`src/rtl/uart_pkg.sv`:
```
// Shared types and constants for the UART packet scheduler.
package uart_pkg;

    typedef enum logic [1:0] {
        ST_IDLE  = 2'd0,
        ST_GRANT = 2'd1,
        ST_SEND  = 2'd2,
        ST_GUARD = 2'd3
    } state_t;

    localparam logic [7:0] SYNC_BYTE_DEFAULT = 8'hA5;

    function automatic int bytes_per_word(input int data_width);
        return data_width / 8;
    endfunction

endpackage

```
`src/rtl/rr_arbiter.sv`:
```
// Combinational round-robin select: first valid requester at or after ptr_i, wrapping.
module rr_arbiter #(
    parameter int NUM_REQ  = 4,
    parameter int ID_WIDTH = 2
) (
    input  logic [ID_WIDTH-1:0] ptr_i,
    input  logic [NUM_REQ-1:0]  req_i,
    output logic [ID_WIDTH-1:0] gnt_id_o,
    output logic                gnt_valid_o
);

    logic [NUM_REQ-1:0] req_rot;
    logic [ID_WIDTH:0]  sum;

    // Walk offsets from the far end so the smallest offset wins.
    always_comb begin
        req_rot     = NUM_REQ'({req_i, req_i} >> ptr_i);
        gnt_id_o    = '0;
        gnt_valid_o = 1'b0;
        sum         = '0;
        for (int off = NUM_REQ - 1; off >= 0; off--) begin
            if (req_rot[off]) begin
                sum = {1'b0, ptr_i} + (ID_WIDTH+1)'(off);
                if (sum >= (ID_WIDTH+1)'(NUM_REQ)) begin
                    sum = sum - (ID_WIDTH+1)'(NUM_REQ);
                end
                gnt_id_o    = sum[ID_WIDTH-1:0];
                gnt_valid_o = 1'b1;
            end
        end
    end

endmodule

```
`src/rtl/uart_tx_scheduler.sv`:
```
// Round-robin scheduler framing requester words as SYNC/HEADER/DATA/CHECKSUM
// packets and pacing them into a byte-wide UART through its enable/ready handshake.
module uart_tx_scheduler
    import uart_pkg::*;
#(
    parameter int         NUM_REQ    = 4,
    parameter int         DATA_WIDTH = 16,
    parameter logic [7:0] SYNC_BYTE  = SYNC_BYTE_DEFAULT,
    parameter int         ID_WIDTH   = 2
) (
    input  logic                          clk,
    input  logic                          reset_b,
    input  logic [NUM_REQ-1:0]            req_valid,
    input  logic [NUM_REQ*DATA_WIDTH-1:0] req_data,
    output logic [NUM_REQ-1:0]            req_ack,
    output logic [7:0]                    uart_tx_data,
    output logic                          uart_tx_en,
    input  logic                          uart_tx_ready,
    output logic                          busy,
    output logic [ID_WIDTH-1:0]           grant_id
);

    localparam int BPW     = bytes_per_word(DATA_WIDTH);
    localparam int PKT_LEN = BPW + 3;
    localparam int IDX_W   = $clog2(PKT_LEN);
    localparam logic [IDX_W-1:0] LAST_IDX = IDX_W'(PKT_LEN - 1);

    state_t                  state_q, state_d;
    logic [ID_WIDTH-1:0]     ptr_q, ptr_d;
    logic [ID_WIDTH-1:0]     id_q, id_d;
    logic [DATA_WIDTH-1:0]   word_q, word_d;
    logic [IDX_W-1:0]        idx_q, idx_d;
    logic [7:0]              chk_q, chk_d;
    logic [7:0]              txd_q, txd_d;

    logic [ID_WIDTH-1:0]     arb_id;
    logic                    arb_valid;
    logic [DATA_WIDTH-1:0]   sel_word;
    logic [7:0]              cur_byte;

    rr_arbiter #(
        .NUM_REQ  (NUM_REQ),
        .ID_WIDTH (ID_WIDTH)
    ) u_arb (
        .ptr_i       (ptr_q),
        .req_i       (req_valid),
        .gnt_id_o    (arb_id),
        .gnt_valid_o (arb_valid)
    );

    always_comb begin
        sel_word = '0;
        for (int i = 0; i < NUM_REQ; i++) begin
            if (arb_id == ID_WIDTH'(i)) begin
                sel_word = req_data[i*DATA_WIDTH +: DATA_WIDTH];
            end
        end
    end

    // Index 0 is SYNC, 1 is HEADER, then data MSB-first, last is the checksum.
    always_comb begin
        cur_byte = SYNC_BYTE;
        if (idx_q == IDX_W'(1)) begin
            cur_byte = 8'(id_q);
        end else if (idx_q == LAST_IDX) begin
            cur_byte = chk_q;
        end else begin
            for (int b = 0; b < BPW; b++) begin
                if (idx_q == IDX_W'(b + 2)) begin
                    cur_byte = word_q[DATA_WIDTH-8-8*b +: 8];
                end
            end
        end
    end

    always_comb begin
        state_d    = state_q;
        ptr_d      = ptr_q;
        id_d       = id_q;
        word_d     = word_q;
        idx_d      = idx_q;
        chk_d      = chk_q;
        txd_d      = txd_q;
        req_ack    = '0;
        uart_tx_en = 1'b0;
        case (state_q)
            ST_IDLE: begin
                if (|req_valid) state_d = ST_GRANT;
            end
            ST_GRANT: begin
                if (arb_valid) begin
                    word_d  = sel_word;
                    id_d    = arb_id;
                    req_ack = NUM_REQ'(1) << arb_id;
                    ptr_d   = (arb_id == ID_WIDTH'(NUM_REQ - 1)) ? '0 : arb_id + 1'b1;
                    idx_d   = '0;
                    chk_d   = '0;
                    state_d = ST_SEND;
                end else begin
                    state_d = ST_IDLE;
                end
            end
            ST_SEND: begin
                if (uart_tx_ready) begin
                    uart_tx_en = 1'b1;
                    txd_d      = cur_byte;
                    // SYNC and the checksum byte itself stay out of the checksum.
                    if (idx_q != '0 && idx_q != LAST_IDX) chk_d = chk_q ^ cur_byte;
                    state_d    = ST_GUARD;
                end
            end
            ST_GUARD: begin
                if (idx_q == LAST_IDX) begin
                    state_d = ST_IDLE;
                end else begin
                    idx_d   = idx_q + 1'b1;
                    state_d = ST_SEND;
                end
            end
            default: state_d = ST_IDLE;
        endcase
    end

    always_ff @(posedge clk or negedge reset_b) begin
        if (!reset_b) begin
            state_q <= ST_IDLE;
            ptr_q   <= '0;
            id_q    <= '0;
            word_q  <= '0;
            idx_q   <= '0;
            chk_q   <= '0;
            txd_q   <= '0;
        end else begin
            state_q <= state_d;
            ptr_q   <= ptr_d;
            id_q    <= id_d;
            word_q  <= word_d;
            idx_q   <= idx_d;
            chk_q   <= chk_d;
            txd_q   <= txd_d;
        end
    end

    assign uart_tx_data = uart_tx_en ? cur_byte : txd_q;
    assign busy         = (state_q != ST_IDLE);
    assign grant_id     = id_q;

endmodule
```
`config.mk`:
```
export PLATFORM = ihp-sg13g2
export DESIGN_NAME = uart_tx_scheduler
export DESIGN_NICKNAME = d
export VERILOG_FILES = /design/src/rtl/uart_pkg.sv /design/src/rtl/rr_arbiter.sv /design/src/rtl/uart_tx_scheduler.sv
export SDC_FILE = /design/constraint.sdc
export NUM_CORES = 1
export LEC_CHECK = 0
export ABC_AREA = 1
export BUFFER_PORTS_ARGS = -buffer_cell sg13g2_buf_2
export CAP_MARGIN = 20
export CORE_MARGIN = 22
export CORE_UTILIZATION = 49
export DETAILED_ROUTE_END_ITERATION = 16
export MAX_ROUTING_LAYER = Metal4
export PLACE_DENSITY = 0.85
export SYNTH_ARGS = -nofsm -noshare
export SYNTH_HDL_FRONTEND = slang
export SYNTH_SLANG_ARGS = --single-unit
export TNS_END_PERCENT = 5
```
`constraint.sdc`:
```
create_clock -name clk -period 1.72 [get_ports clk]
set_input_delay 0.344 -clock clk [delete_from_list [all_inputs] [get_ports clk]]
set_output_delay 0.344 -clock clk [all_outputs]
set_load 0.03 [all_outputs]
```
==> flow_metrics.py, run 1 <==
metrics = {
    "place": {
        "dp_hpwl_mm": 9.58,
        "port_buffers": 86,
        "gp_congestion": 0.771,
        "pre_cts_slack_ns": 0.0396,
        "dpl_cell_area_um2": 5790,
    },
    "clock_network": {
        "cts_made_buffers": 9,
        "cts-htree-levels": 3,
        "cts_hold_buf": 0,
        "clock_sinks": 41,
        "cts_tree": "built",
        "clock_path_buffers": 2,
        "cts_root_buffer": "buf_4",
        "clkLatencyLatePin_ns": 0.23,
        "clk_pin_slew_ns": 0.05,
    },
    "drt": {
        "drcViolationCount": 0,
        "postRouteAntennaNets": 0,
        "via_per_inst": 5.64,
        "vias": 2867,
        "route.final.wire_length_mm": 11.9,
        "drt_iter0_drc": 171,
        "first_pass_iters": 4,
        "wl_per_cell_um": 23.5,
    },
    "floorplan": {
        "io_pins": 87,
        "die_y_um": 143,
        "fp-row-count": 26,
        "initial_utilization": 0.497,
        "die_width_um": 143,
        "taps": 0,
        "fp.dieArea_um2": 20600,
        "coreArea_um2": 9770,
    },
    "critical_path": {
        "cp.arrival_ns": 1.40,
        "crit_type": "flop to primary output",
        "worst_setup_path_start_kind": "flop",
        "cp_max_fo": 7,
        "required_ns": 1.38,
        "cp-end-kind": "primary output",
    },
    "sta": {
        "fin_ws_ns": -0.0195,
        "max_freq_ghz": 0.575,
        "slew_violations": 0,
        "finalCritPeriodShare": 1.01,
        "tightest_slew_ns": 0.270,
        "finalClockSkew_ns": 0.00625,
        "tns_ns": -0.0382,
        "fin_crit_ns": 1.74,
        "finalSetupViolCount": 3,
        "finalHoldViolCount": 0,
        "rsz0062_at_grt": "true",
        "slew_headroom": 0.892,
        "drv_fanout": 0,
    },
    "synth": {
        "ys_ff_latch": 41,
        "yosysUniqueCellTypes": 28,
        "synthFlopType": "dfrbpq_1",
        "synthCells": 363,
        "syn_nets": 434,
        "yosys_warnings": 1,
        "seq_area_frac_synth": 0.414,
        "avgSynthCellArea_um2": 13.4,
        "synth.cell_area_um2": 4850,
    },
    "hold_path": {
        "hp-class": "flop to flop",
    },
    "global_route": {
        "antenna_found_initial": 0,
        "grt_pass1_vias": 2864,
        "grt_max_degree": 9,
        "track_usage": 0.108,
        "gr-total-overflow": 0,
        "grt_pass1_wl_mm": 17.6,
    },
    "run": {
        "cap_violations": 0,
    },
    "outcome": {
        "status": "complete, but fails checks",
        "violations": "negative setup slack",
    },
    "finish": {
        "diodes": 0,
        "fin_area_um2": 6200,
        "drive_gt1_frac": 0.291,
        "final_nets": 574,
        "area_growth_pct": 27.8,
    },
}
[path summary, 6_finish.rpt]
check                      startpoint         end  slack (ns)  cells after the start
max in group asynchronous     reset_b    txd_q[3]        0.90                      3
setup / recovery             ptr_q[0]  req_ack[3]       -0.02                     11
hold reg to reg              chk_q[7]    chk_q[7]        0.31                      2
hold / removal               chk_q[7]    chk_q[7]        0.31                      2
min in group asynchronous     reset_b    chk_q[5]        0.33                      1
setup reg to reg             ptr_q[0]   word_q[3]        0.07                     16
[per-layer routing]
metal | global-route usage | routed length (um) | part of all wire
Metal2 | 0.193 | 6010 | 0.50
Metal3 | 0.126 | 5540 | 0.46
Metal4 | 0 | 383 | 0.032
Metal5 | - | 0 | 0
[what timing repair did]
item | 4_1_cts | 5_1_grt
setup buffers | 2 | 15
resized for setup | 8 | 19
endpoints found under the setup margin | 12 | 12
pin swaps | 0 | 12
[cell usage after synthesis, types with 4 or more instances]
cell      number  area [um2]
a21oi_1       18         163
a21oi_2        5        72.6
a21o_1         7        88.9
nor3_1         5        45.4
nand2_1       45         327
inv_1         31         169
nand2b_1       8        72.6
nand2_2        8        87.1
nor2_2         5        54.4
buf_2          5        45.4
dfrbpq_1      41        2010
mux2_1         4        72.6
buf_1          8        58.1
nor2_1        48         348
o21ai_1       11        99.8
a22oi_1       16         174
nand3_1       60         544
nor2b_1       25         227
[cells in the final DEF, fill, tap and decap left out, types with 3 or more instances in the layout]
cell type / instances
nand3_1: 60
a21oi_2: 6
nor2b_2: 3
buf_1: 47
o21ai_1: 11
nor2b_1: 25
buf_4: 12
a21o_1: 7
dfrbpq_1: 39
nor2_2: 10
nor2_1: 43
nand2b_1: 8
a21oi_1: 17
mux2_1: 4
inv_1: 36
buf_2: 93
nor3_1: 4
a22oi_1: 16
nand2_1: 39
nand2_2: 14
inv_2: 3
[critical path, cell delays in order (launching register included)]
cell      delay, ns
dfrbpq_2       0.27
inv_8          0.06
nor2_2         0.08
nor2_2         0.06
inv_2          0.04
nor2_2         0.04
nor2b_2        0.09
nand3_1        0.11
nand2_2        0.08
nand2_1        0.10
nor3_2         0.12
buf_8          0.11
[stage by stage]
step | utilization | hold slack [ns] | instances
after floorplan | - | 0.273 | 363
after global placement | 0.593 | 0.285 | 475
after detailed placement | 0.593 | 0.295 | 475
after CTS | 0.615 | 0.308 | 493
after global routing | 0.635 | 0.312 | 508
final | 0.635 | 0.309 | 508
[kinds of logic (layout without fill, tap and decap cells)]
group | Yosys count | after routing | synth area share
AOI/OAI and AO/OA | 58 | 58 | 0.126
DFF | 41 | 41 | 0.414
xor gates and xnor gates | 2 | 2 | 0.00599
and+or+nand+nor | 209 | 209 | 0.364
muxes | 4 | 4 | 0.0150
buffers and inverters | 49 | 194 | 0.0741
[sequential cells by signal (all words and copies together), names as in the netlist]
| signal | flops |
|---|---|
| word_q | 16 |
| chk_q | 8 |
| txd_q | 8 |
| idx_q | 3 |
| grant_id | 2 |
| ptr_q | 2 |
| state_q | 2 |
[area by class of cell]
cell class,instances,area [um2]
multi-input combinational,273,2550
inverter,33,198
clock inverter,7,38.1
sequential,41,2010
timing repair buffer,145,1280
fill,525,3570
clock buffer,9,131
Power of run 1 is left out: the tool's default activity adds up to more than one toggle a clock period on the data nets, which glitch-free logic cannot reach.
==> inputs of run 2 (changes only) <==
--- a/config.mk
+++ b/config.mk
@@ -5,14 +5,13 @@
 export SDC_FILE = /design/constraint.sdc
 export NUM_CORES = 1
 export LEC_CHECK = 0
-export ABC_AREA = 1
 export BUFFER_PORTS_ARGS = -buffer_cell sg13g2_buf_2
 export CAP_MARGIN = 20
 export CORE_MARGIN = 22
 export CORE_UTILIZATION = 49
 export DETAILED_ROUTE_END_ITERATION = 16
 export MAX_ROUTING_LAYER = Metal4
-export PLACE_DENSITY = 0.85
+export PLACE_DENSITY = 0.84
 export SYNTH_ARGS = -nofsm -noshare
 export SYNTH_HDL_FRONTEND = slang
 export SYNTH_SLANG_ARGS = --single-unit
==> flow_metrics.py, run 2 <==
metrics = {
    "outcome": {
        "status": "complete, no violations",
    },
    "floorplan": {
        "initial_utilization": 0.513,
        "die_y_um": 146,
        "taps": 0,
        "coreArea_um2": 10000,
        "io_pins": 87,
        "fp-row-count": 26,
        "die_width_um": 146,
        "fp.dieArea_um2": 21400,
    },
    "synth": {
        "synthTopCellsByArea": "dfrbpq_1 39%, o21ai_1 9.9%, nand3b_1 8.4%",
        "ys_ff_latch": 41,
        "avgSynthCellArea_um2": 14.9,
        "yosysUniqueCellTypes": 27,
        "synthCells": 345,
        "netlist.area_leader.share": 0.392,
        "synthFlopType": "dfrbpq_1",
        "synth_mux_area_frac": 0.0389,
        "yosys_warnings": 1,
        "synth_xor_area_frac": 0.00283,
        "synth_commonest_cells": "56 x o21ai_1, 41 x dfrbpq_1, 34 x nand3b_1",
        "syn_nets": 416,
        "yosys.area.top_type": "dfrbpq_1",
        "yosys.area_share.simple": 0.282,
        "yosysMostFrequentCell": "o21ai_1",
        "synth_comb_area_leader": "simple AND/OR/NAND/NOR gates",
        "synth.cell_area_um2": 5130,
        "seq_area_frac_synth": 0.392,
        "synth-compound-area-share": 0.214,
    },
    "critical_path": {
        "cp_max_fo": 6,
        "crit_chain": "buf_1 > mux2_1 > a22oi_1 > o21ai_1 > mux2_1 > buf_2",
        "reg2reg_depth": 8,
        "critPathMostFrequentCell": "mux2_1",
        "required_ns": 1.38,
        "endpoint": "uart_tx_data[1]",
        "crit_start": "idx_q[1]",
        "worst-path-buf-inv": 2,
        "worst_path_max_delay_cell": "dfrbpq_1",
        "worst_setup_path_start_kind": "flop",
        "ff2ff_setup_slack_ns": 0.31,
        "r2r_start": "ptr_q[1]",
        "cp.arrival_ns": 1.27,
        "crit_type": "flop to primary output",
        "path_delay_family": "multiplexers",
        "r2r-end": "word_q[11]",
        "cp-end-kind": "primary output",
        "path_depth": 6,
        "slowest_delay_ns": 0.24,
    },
    "hold_path": {
        "worstHoldStart": "txd_q[5]",
        "hp-class": "flop to flop",
    },
    "clock_network": {
        "clock_path_buffers": 2,
        "cts_tree": "built",
        "cts_hold_buf": 0,
        "cts-htree-levels": 3,
        "cts_setup_buffers": 0,
        "clk_pin_slew_ns": 0.04,
        "cts_resized": 0,
        "cts_root_buffer": "buf_4",
        "clkLatencyLatePin_ns": 0.23,
        "cts_made_buffers": 9,
        "clock_sinks": 41,
    },
    "power_and_ir_drop": {
        "p_per_area_nw_per_um2": 716,
        "finalPower_mw": 4.48,
        "p_leak_nw": 271,
        "vdd_drop_max_mv": 13.1,
    },
    "drt": {
        "drt_iter0_drc": 197,
        "vias": 2935,
        "wl_per_cell_um": 25.2,
        "postRouteAntennaNets": 0,
        "route.final.wire_length_mm": 12.0,
        "drcViolationCount": 0,
        "via_per_inst": 6.19,
        "first_pass_iters": 4,
    },
    "finish": {
        "fin_util": 0.626,
        "multi_input_area_um2": 2770,
        "largest_reg_flops": 16,
        "regArea_um2": 2010,
        "regMostFlops": "word_q",
        "final_cell_mix": "91 x buf_2, 56 x o21ai_1, 52 x buf_1",
        "fillerInstances": 520,
        "largestRegisters": "word_q x16, chk_q x8, txd_q x8",
        "final_nets": 540,
        "layout_commonest_cell": "buf_2",
        "area_growth_pct": 22.2,
        "drive_gt1_frac": 0.230,
        "diodes": 0,
    },
    "sta": {
        "hold_slack_ns": 0.303,
        "max_freq_ghz": 0.621,
        "tightest_slew_ns": 0.272,
        "finalHoldViolCount": 0,
        "slew_violations": 0,
        "slew_headroom": 0.891,
        "drv_fanout": 0,
        "finalCritPeriodShare": 0.936,
        "finalClockSkew_ns": 0.00562,
        "finalSetupViolCount": 0,
        "fin_crit_ns": 1.61,
    },
    "place": {
        "port_buffers": 86,
        "dp_hpwl_mm": 9.99,
        "gp_congestion": 0.768,
    },
    "run": {
        "cap_violations": 0,
    },
    "global_route": {
        "grt_pass1_wl_mm": 18.7,
        "grt_max_degree": 9,
        "gr-total-overflow": 0,
        "track_usage": 0.106,
        "grt_pass1_vias": 3114,
        "antenna_found_initial": 0,
    },
}
-- run 2: changes by cell type in the layout (fill, tap and decap cells not counted), moves of 9 or more --
cell,previous run,this run
a221oi_1,1,17
a22oi_1,16,7
and2_1,0,16
inv_1,36,20
nand2_1,39,22
nand2_2,14,1
nand3_1,60,8
nand3b_1,1,34
nor2_1,43,8
nor2_2,10,0
nor2b_1,25,4
o21ai_1,11,56
or3_1,0,16
-- run 2: worst min path at each step --
stage	to	slack, ns	depth (start not counted)
after global routing	txd_q[4]	0.32	2
after global placement	txd_q[5]	0.28	2
after floorplan	ptr_q[1]	0.31	2
final	txd_q[5]	0.30	2
after detailed placement	txd_q[4]	0.29	2
after CTS	txd_q[4]	0.30	2
-- run 2: power by group --
| part | total [mW] | switching, mW | internal (mW) |
|---|---|---|---|
| sequential | 2.07 | 0.168 | 1.90 |
| combinational | 1.99 | 1.11 | 0.885 |
| clock | 0.420 | 0.216 | 0.204 |
| total | 4.48 | 1.49 | 2.99 |
-- run 2: logic make-up (layout without fill, tap and decap cells) --
| group | after synthesis | after routing |
|---|---|---|
| buffers and inverters | 45 | 174 |
| AOI/OAI and AO/OA | 108 | 108 |
| and+or+nand+nor | 139 | 139 |
| xor gates and xnor gates | 1 | 1 |
| muxes | 11 | 11 |
| DFF | 41 | 41 |
-- run 2: stage by stage --
step                      std cells  setup TNS [ns]  worst slack, ns  instance area (um2)
after floorplan                 345               0            0.222                 5130
after global placement          458               0            0.210                 6090
after detailed placement        458               0            0.163                 6090
after CTS                       474               0           0.0404                 6250
after global routing            474        -0.00631         -0.00631                 6270
final                           474               0            0.111                 6270
-- run 2: area by class of cell --
| type | count | share of cell area |
|---|---|---|
| clock buffer | 9 | 0.0209 |
| clock inverter | 7 | 0.00608 |
| inverter | 13 | 0.0113 |
| multi-input combinational | 259 | 0.441 |
| sequential | 41 | 0.321 |
| timing repair buffer | 145 | 0.200 |
-- run 2: worst min-delay path: stages (launching register included) --
cell and delay [ns]:
dfrbpq_1 0.17, nand2_1 0.03, o21ai_1 0.06
-- run 2: per-layer routing --
metal	track usage	share of wire	vias up	wire length (um)
Metal2	0.166	0.45	1335	5340
Metal1	-	-	1528	-
Metal4	0.000433	0.029	0	352
Metal3	0.141	0.52	72	6270
Metal5	-	0	-	0
(Power assumes the default switching activity.)
